**config.mk**
```make
export PLATFORM = ihp-sg13g2
export DESIGN_NAME = bram_port_arbiter
export DESIGN_NICKNAME = d
export VERILOG_FILES = /design/src/rtl/bram_port_arbiter_pkg.sv /design/src/rtl/bram_port_arbiter_pick.sv /design/src/rtl/bram_port_arbiter.sv
export SDC_FILE = /design/constraint.sdc
export NUM_CORES = 1
export LEC_CHECK = 0
export ABC_CLOCK_PERIOD_IN_PS = 1500
export BUFFER_PORTS_ARGS = -buffer_cell sg13g2_buf_1
export CAP_MARGIN = 20
export CORE_UTILIZATION = 33
export CTS_CLUSTER_SIZE = 8
export DETAILED_ROUTE_END_ITERATION = 7
export HOLD_SLACK_MARGIN = 0.02
export PLACE_DENSITY = 0.9
export SLEW_MARGIN = 20
export SYNTH_ARGS = -nofsm -noshare
export SYNTH_HDL_FRONTEND = slang
export SYNTH_SLANG_ARGS = --single-unit
```
**constraint.sdc**
```tcl
create_clock -name clk -period 1.5 [get_ports clk]
set_clock_uncertainty 0.2 [all_clocks]
set_input_delay 0.375 -clock clk [delete_from_list [all_inputs] [get_ports clk]]
set_output_delay 0.375 -clock clk [all_outputs]
set_load 0.01 [all_outputs]
```
**src/rtl/bram_port_arbiter_pkg.sv**
```systemverilog
// bram_arb_pkg: shared types and helpers for bram_port_arbiter.
package bram_arb_pkg;

    localparam int LAT_NOREG = 1;
    localparam int LAT_REG   = 2;
    localparam int ID_MAX_W  = 3;

    function automatic int clog2_min1(input int n);
        return (n > 2) ? $clog2(n) : 1;
    endfunction

    // Sized for the largest supported requester count; the top slices it down.
    typedef struct packed {
        logic                valid;
        logic [ID_MAX_W-1:0] id;
    } rd_track_t;

endpackage

```
**src/rtl/bram_port_arbiter_pick.sv**
```systemverilog
// bram_arb_pick: combinational priority picker searching upward from a start index with wrap.
module bram_arb_pick #(
    parameter int N  = 4,
    parameter int IW = 2
) (
    input  logic [N-1:0]  req,
    input  logic [IW-1:0] start,
    output logic [N-1:0]  gnt,
    output logic [IW-1:0] idx,
    output logic          hit
);

    int j;

    // Walk from lowest priority to highest so the nearest requester overwrites.
    always_comb begin
        gnt = '0;
        idx = '0;
        hit = 1'b0;
        j   = 0;
        for (int k = N - 1; k >= 0; k--) begin
            j = (int'(start) + k) % N;
            if (req[j]) begin
                gnt    = '0;
                gnt[j] = 1'b1;
                idx    = IW'(j);
                hit    = 1'b1;
            end
        end
    end

endmodule

```
**src/rtl/bram_port_arbiter.sv**
```systemverilog
// bram_port_arbiter: shares one BRAM port among NUM_REQ requesters and tags read responses.
// Define BRAM_ARB_RR_EN for round-robin arbitration; otherwise fixed priority, lowest index wins.
module bram_port_arbiter
    import bram_arb_pkg::*;
#(
    parameter int NUM_REQ      = 4,
    parameter int NB_COL       = 4,
    parameter int COL_WIDTH    = 8,
    parameter int ADDR_WIDTH   = 9,
    parameter int READ_LATENCY = 2
) (
    input  logic                                   clk,
    input  logic                                   rst,
    input  logic [NUM_REQ-1:0]                     req_valid,
    output logic [NUM_REQ-1:0]                     req_ready,
    input  logic [NUM_REQ-1:0]                     req_we,
    input  logic [NUM_REQ*ADDR_WIDTH-1:0]          req_addr,
    input  logic [NUM_REQ*NB_COL*COL_WIDTH-1:0]    req_wdata,
    input  logic [NUM_REQ*NB_COL-1:0]              req_be,
    output logic                                   rsp_valid,
    output logic [clog2_min1(NUM_REQ)-1:0]         rsp_id,
    output logic [NB_COL*COL_WIDTH-1:0]            rsp_rdata,
    output logic                                   bram_en,
    output logic [NB_COL-1:0]                      bram_we,
    output logic [ADDR_WIDTH-1:0]                  bram_addr,
    output logic [NB_COL*COL_WIDTH-1:0]            bram_din,
    output logic                                   bram_regce,
    input  logic [NB_COL*COL_WIDTH-1:0]            bram_dout
);

    localparam int DW  = NB_COL * COL_WIDTH;
    localparam int IDW = clog2_min1(NUM_REQ);

    logic [NUM_REQ-1:0] gnt;
    logic [IDW-1:0]     idx;
    logic [IDW-1:0]     ptr;
    logic               hit;
    logic               take;
    logic               wr;
    rd_track_t [READ_LATENCY-1:0] trk_d;
    rd_track_t [READ_LATENCY-1:0] trk_q;

    bram_arb_pick #(.N(NUM_REQ), .IW(IDW)) u_pick (
        .req   (req_valid),
        .start (ptr),
        .gnt   (gnt),
        .idx   (idx),
        .hit   (hit)
    );

`ifdef BRAM_ARB_RR_EN
    logic [IDW-1:0] ptr_d;
    logic [IDW-1:0] ptr_q;

    always_comb ptr_d = !take ? ptr_q : (idx == IDW'(NUM_REQ - 1)) ? '0 : idx + 1'b1;

    always_ff @(posedge clk or posedge rst)
        if (rst) ptr_q <= '0;
        else     ptr_q <= ptr_d;

    assign ptr = ptr_q;
`else
    assign ptr = '0;
`endif

    always_comb begin
        take      = hit & ~rst;
        wr        = take & req_we[idx];
        req_ready = take ? gnt : '0;
        bram_en   = take;
        bram_addr = take ? req_addr[idx*ADDR_WIDTH +: ADDR_WIDTH] : '0;
        bram_we   = wr ? req_be[idx*NB_COL +: NB_COL] : '0;
        bram_din  = wr ? req_wdata[idx*DW +: DW] : '0;
        trk_d[0].valid = take & ~req_we[idx];
        trk_d[0].id    = ID_MAX_W'(idx);
        for (int s = 1; s < READ_LATENCY; s++) trk_d[s] = trk_q[s-1];
    end

    // Clearing the tracker on reset drops in-flight reads.
    always_ff @(posedge clk or posedge rst)
        if (rst) trk_q <= '0;
        else     trk_q <= trk_d;

    assign rsp_valid  = trk_q[READ_LATENCY-1].valid;
    assign rsp_id     = trk_q[READ_LATENCY-1].id[IDW-1:0];
    assign rsp_rdata  = rsp_valid ? bram_dout : '0;
    assign bram_regce = ~rst & ((READ_LATENCY == LAT_NOREG) | trk_q[0].valid);

endmodule

```
# Word-level counts from Yosys, hierarchy flattened

Index checks and enable logic that the tools add are counted.

Multiply operators: 1
$lt $le $gt $ge: 1
Shift-type cells: 3
Multiplexer cells: 19
Bitwise operators: 6

Operator list:

| operator                                                                     | number |
|---|---|
| 128-bit by 8-bit variable part select with 32-bit output                     | 1 |
| 32-bit 2-to-1 mux                                                            | 2 |
| 36-bit by 7-bit variable part select with 9-bit output                       | 1 |
| 4-bit 2-to-1 mux                                                             | 6 |
| 16-bit by 5-bit variable part select with 4-bit output                       | 1 |
| 9-bit 2-to-1 mux                                                             | 1 |
| 2-bit 2-to-1 mux                                                             | 4 |
| 2-bit by 4-bit multiplier with 6-bit output, second input constant           | 1 |
| 1-bit 2-to-1 mux                                                             | 5 |
| 1-bit AND                                                                    | 4 |
| 2-bit by 3-bit less-than comparator with 1-bit output, second input constant | 1 |
| 1-bit binary-select mux with 2-bit select                                    | 1 |
| 1-bit inverter                                                               | 2 |

Bits in registers: 6
Output and inout bits: 86

# Logic depth before layout (Yosys ltp)

Depth after elaboration: 8
Gate-level depth with buffers: 7
Depth with buffers taken out: 4

# Cells and area by module

Synthesis repeated with hierarchy kept, for this count alone.

Cells, all modules: 234
Area total of the unflattened synthesis: 3,969.9 µm²

By module, submodules not included:

| module            | instances | cells an instance | area each (µm²) |
|---|---|---|---|
| bram_port_arbiter | 1         | 202               | 3,657.8 |
| bram_arb_pick     | 1         | 32                | 312.1 |

# Least setup slack after synthesis

No wires, ideal clock.

Path type: input -> output
From: in req_valid[1]
To: out bram_din[10]
Arrival: 1.035 ns
Data required time: 0.925 ns
Path slack: -0.110 ns
Stages: 7
Cells stage by stage: nor2b_1 > buf_4 > a221oi_1 > o21ai_1 > buf_4 > buf_16 > nor3_2

Word-level cells in the longest chain between the ends: 6
Elaborated cells between the ends (all ways): 10

Ends and longest elaborated chain:

| item                                                                                             | RTL line                | text |
|---|---|---|
| from (decl)                                                                                      | bram_port_arbiter.sv:14 | `input logic [NUM_REQ-1:0] req_valid,` |
| branches (longest 5 deep; another with 128-bit by 8-bit variable part select with 32-bit output) | n/a                     |  |
| 32-bit 2-to-1 mux (*)                                                                            | bram_port_arbiter.sv:73 | `bram_din = wr ? req_wdata[idx*DW +: DW] : '0;` |
| to (decl)                                                                                        | bram_port_arbiter.sv:26 | `output logic [NB_COL*COL_WIDTH-1:0] bram_din,` |

Mark *: on every way between the ends. The select of a mux whose other input is x is not followed.

# Worst setup path after layout

From: in req_valid[3]
To: out bram_addr[4]

Word-level cells in the longest chain between the ends: 7
Elaborated cells between the ends (all ways): 12

Ends and longest elaborated chain:

| item                                                   | RTL line                     | text |
|---|---|---|
| 2-bit 2-to-1 mux (4 in series)                         | bram_port_arbiter_pick.sv:23 | `if (req[j]) begin` |
| 2-bit by 4-bit multiplier with 6-bit output            | bram_port_arbiter.sv:71      | `bram_addr = take ? req_addr[idx*ADDR_WIDTH +: ADDR_WIDTH] : '0;` |
| 36-bit by 7-bit variable part select with 9-bit output | bram_port_arbiter.sv:71      |  |
| 9-bit 2-to-1 mux (*)                                   | bram_port_arbiter.sv:71      |  |
| to (decl)                                              | bram_port_arbiter.sv:25      | `output logic [ADDR_WIDTH-1:0] bram_addr,` |

Every way passes the cells marked *; elsewhere a longest branch is shown, timed or not.

==> metrics.cfg <==
[synthesis]
yosysTopAreaCellShare_pct=17.26
synth_ff_type=dfrbpq_1
postSynthCellCount=333
synth_area_leaders=a221oi_1 (17%), nand3b_1 (15%), nor3_2 (13%), a21oi_1 (11%), nand2_1 (8.4%)
avgSynthCellArea_um2=11.62
netlist_area_um2=3868
syn_nets=555
ys_seq_area_share_pct=7.598
ys_warn_count=1
ys_types=21
synth-seq-cells=6
yosysTopAreaCell=a221oi_1

[global_routing]
grt_pass1_wl_um=30390
grt-ovfl-total=0
grt.total_usage_pct=13.30
antenna_found_initial=0
grt_pass1_vias=3990
grt_start_max_net_pins=9

[timing]
fin_tns_setup_ns=-12.61
rsz0062_at_grt=yes
fmax_ghz=0.5469
drv_fanout=0
fin_ws_ns=-0.3286
hold_ws_ns=0.2564
max-slew-margin-rel_pct=91.21
slew_viol_final=0
setup_viol=47
layout_min_cycle_time_ns=1.829
finalHoldViolCount=0
fin_crit_sh_pct=121.9
worstMarginPinSlew_ns=0.2204

[setup_path]
cp_max_fo=8
crit_type=primary input to output pin
end_kind=output pin
cp_data_required_time_ns=0.92
cp-start-kind=primary input
crit_arrival_ns=1.25

[clocking]
cts.sinks=6
clockRootBuffer=buf_4
htreeDepth=1
cts_tree=built
insertion_delay_ns=0.16
path_clk_slew_ns=0.03
clockBufferDepth=2
cts-buffers-inserted=3

[floorplan]
core-area_um2=11430
taps=0
io_pins=308
rows=28
die-area_um2=20530
die_x_um=143.3
die_h_um=143.3
initial_utilization_pct=33.84

[power]
intPower_w=0.0007787
peakVddDrop_mv=3.358
netSwitchingFraction_pct=35.85
powerDensity_nw_per_um2=153.1
p_comb_share_pct=71.3
p_seq_share_pct=19.0
finalPower_w=0.001214
p_switching_w=0.0004354
p_leak_nw=298.4
p_clk_share_pct=9.6

[detailed_routing]
ant_nets=0
vias=4204
dr.pass1.iters=5
avgViaCountPerCell=5.855
wl_um=21750
drc=0
drt_iter0_markers=436
wl_per_cell_um=30.29

[placement]
place_area_um2=6831
place_hpwl_um=18310
io_buffers=307
gp_congestion=0.6285

[run_status]
status=finished with violations
failed_checks=setup timing

[finish]
area_delta_synth_final_pct=105.1
fillers=552
layout-drive-gt1-share_pct=26.32
nets=942
n_antenna_cell=0
stdcell_area_um2=7933

[run]
cap_violations=0

[worst_hold_path]
hold_class=primary input to register

-- stage by stage --
step	cells	worst slack [ns]	utilization [%]
final	718	-0.3286	69.40
after global routing	718	-0.3645	69.40
after CTS	719	-0.2977	67.62
after detailed placement	698	-0.7307	59.76
after global placement	696	-0.3655	59.63
after floorplan	333	-0.09305	-
-- power groups by stage --
stage | registers [W] | logic [W] | clock network, W
3_3_place_gp | 0.000231 | 0.000647 | 0
3_5_place_dp | 0.000232 | 0.000683 | 0
4_1_cts | 0.000230 | 0.000816 | 0.000116
6_report | 0.000231 | 0.000866 | 0.000117
5_1_grt | 0.000232 | 0.000926 | 0.000123
2_1_floorplan | 0.000231 | 0.000343 | 0
-- kinds of logic after synthesis --
group	Yosys count	share of synthesized area, %
AND/OR/NAND/NOR	183	50.19
multiplexers	1	0.4690
flip-flops	6	7.598
buffers and inverters	49	13.13
AO/OA/AOI/OAI	94	28.61
-- repair_timing --
item | in CTS | in global routing
hold buffers | 3 | 0
pin swaps | 27 | 33
endpoints found under the setup margin | 48 | 63
endpoints found under the hold margin | 3 | 0
gates resized for setup | 120 | 37
setup buffers | 15 | 3
-- routing by layer --
layer   routed length, µm  GRT usage [%]  part of all wire [%]
Metal2              11010          36.20                    51
Metal3               9087          18.41                    42
Metal4               1618         0.6359                   7.4
Metal5                 32        0.08911                  0.15
-- cells in the mapped netlist (3+ instances only) --
master / instances
nor2b_1: 4
buf_16: 3
nand3b_1: 45
buf_2: 14
a21oi_1: 46
buf_1: 24
nor3_1: 9
and2_1: 33
nor2_1: 12
nand2_1: 45
inv_1: 5
a221oi_1: 46
buf_4: 3
dfrbpq_1: 6
nor3_2: 30
-- worst max-delay path, cell delays in order --
cell	delay, ns
buf_16	0.06
buf_8	0.07
buf_16	0.08
buf_16	0.07
buf_16	0.07
buf_8	0.07
nand3b_1	0.05
a21oi_2	0.05
a221oi_1	0.15
nor2_1	0.11
buf_2	0.10
-- state kept, by name (all words and copies together), names as in the netlist --
| signal | flops |
|---|---|
| trk_d | 3 |
| rsp_id | 2 |
| rsp_valid | 1 |
-- placed cells by master, fill, tap and decap left out, drive strengths merged --
cell type and count:
nor2 12, nand3b 45, o21ai 1, a21oi 46, nand2 45, and2 33, nor3 39, dfrbpq 6
nand2b 2, mux2 1, or2 2, inv 5, and3 1, buf 426, dlygate4sd3 3, nor2b 4
a21o 1, a221oi 46
-- cell type report --
type | instances | area (µm²) | area share, %
clock buffer | 3 | 43.55 | 0.5489
timing repair buffer | 426 | 4340 | 54.71
sequential | 6 | 295.7 | 3.728
inverter | 5 | 39.92 | 0.5032
multi-input combinational | 278 | 3213 | 40.51
-- final timing paths --
| path | start | endpoint | slack [ns] | depth (start not counted) |
|---|---|---|---|---|
| max | req_valid[3] | bram_addr[4] | -0.33 | 11 |
| min | req_valid[0] | trk_d[4] | 0.26 | 3 |
| min reg2reg | trk_d[5] | rsp_id[1] | 0.38 | 1 |
| max in group asynchronous | rst | trk_d[5] | 0.47 | 4 |
| min in group asynchronous | rst | rsp_valid | 0.61 | 4 |
| max reg2reg | trk_d[7] | rsp_valid | 0.60 | 1 |
(Power assumes the default switching activity.)
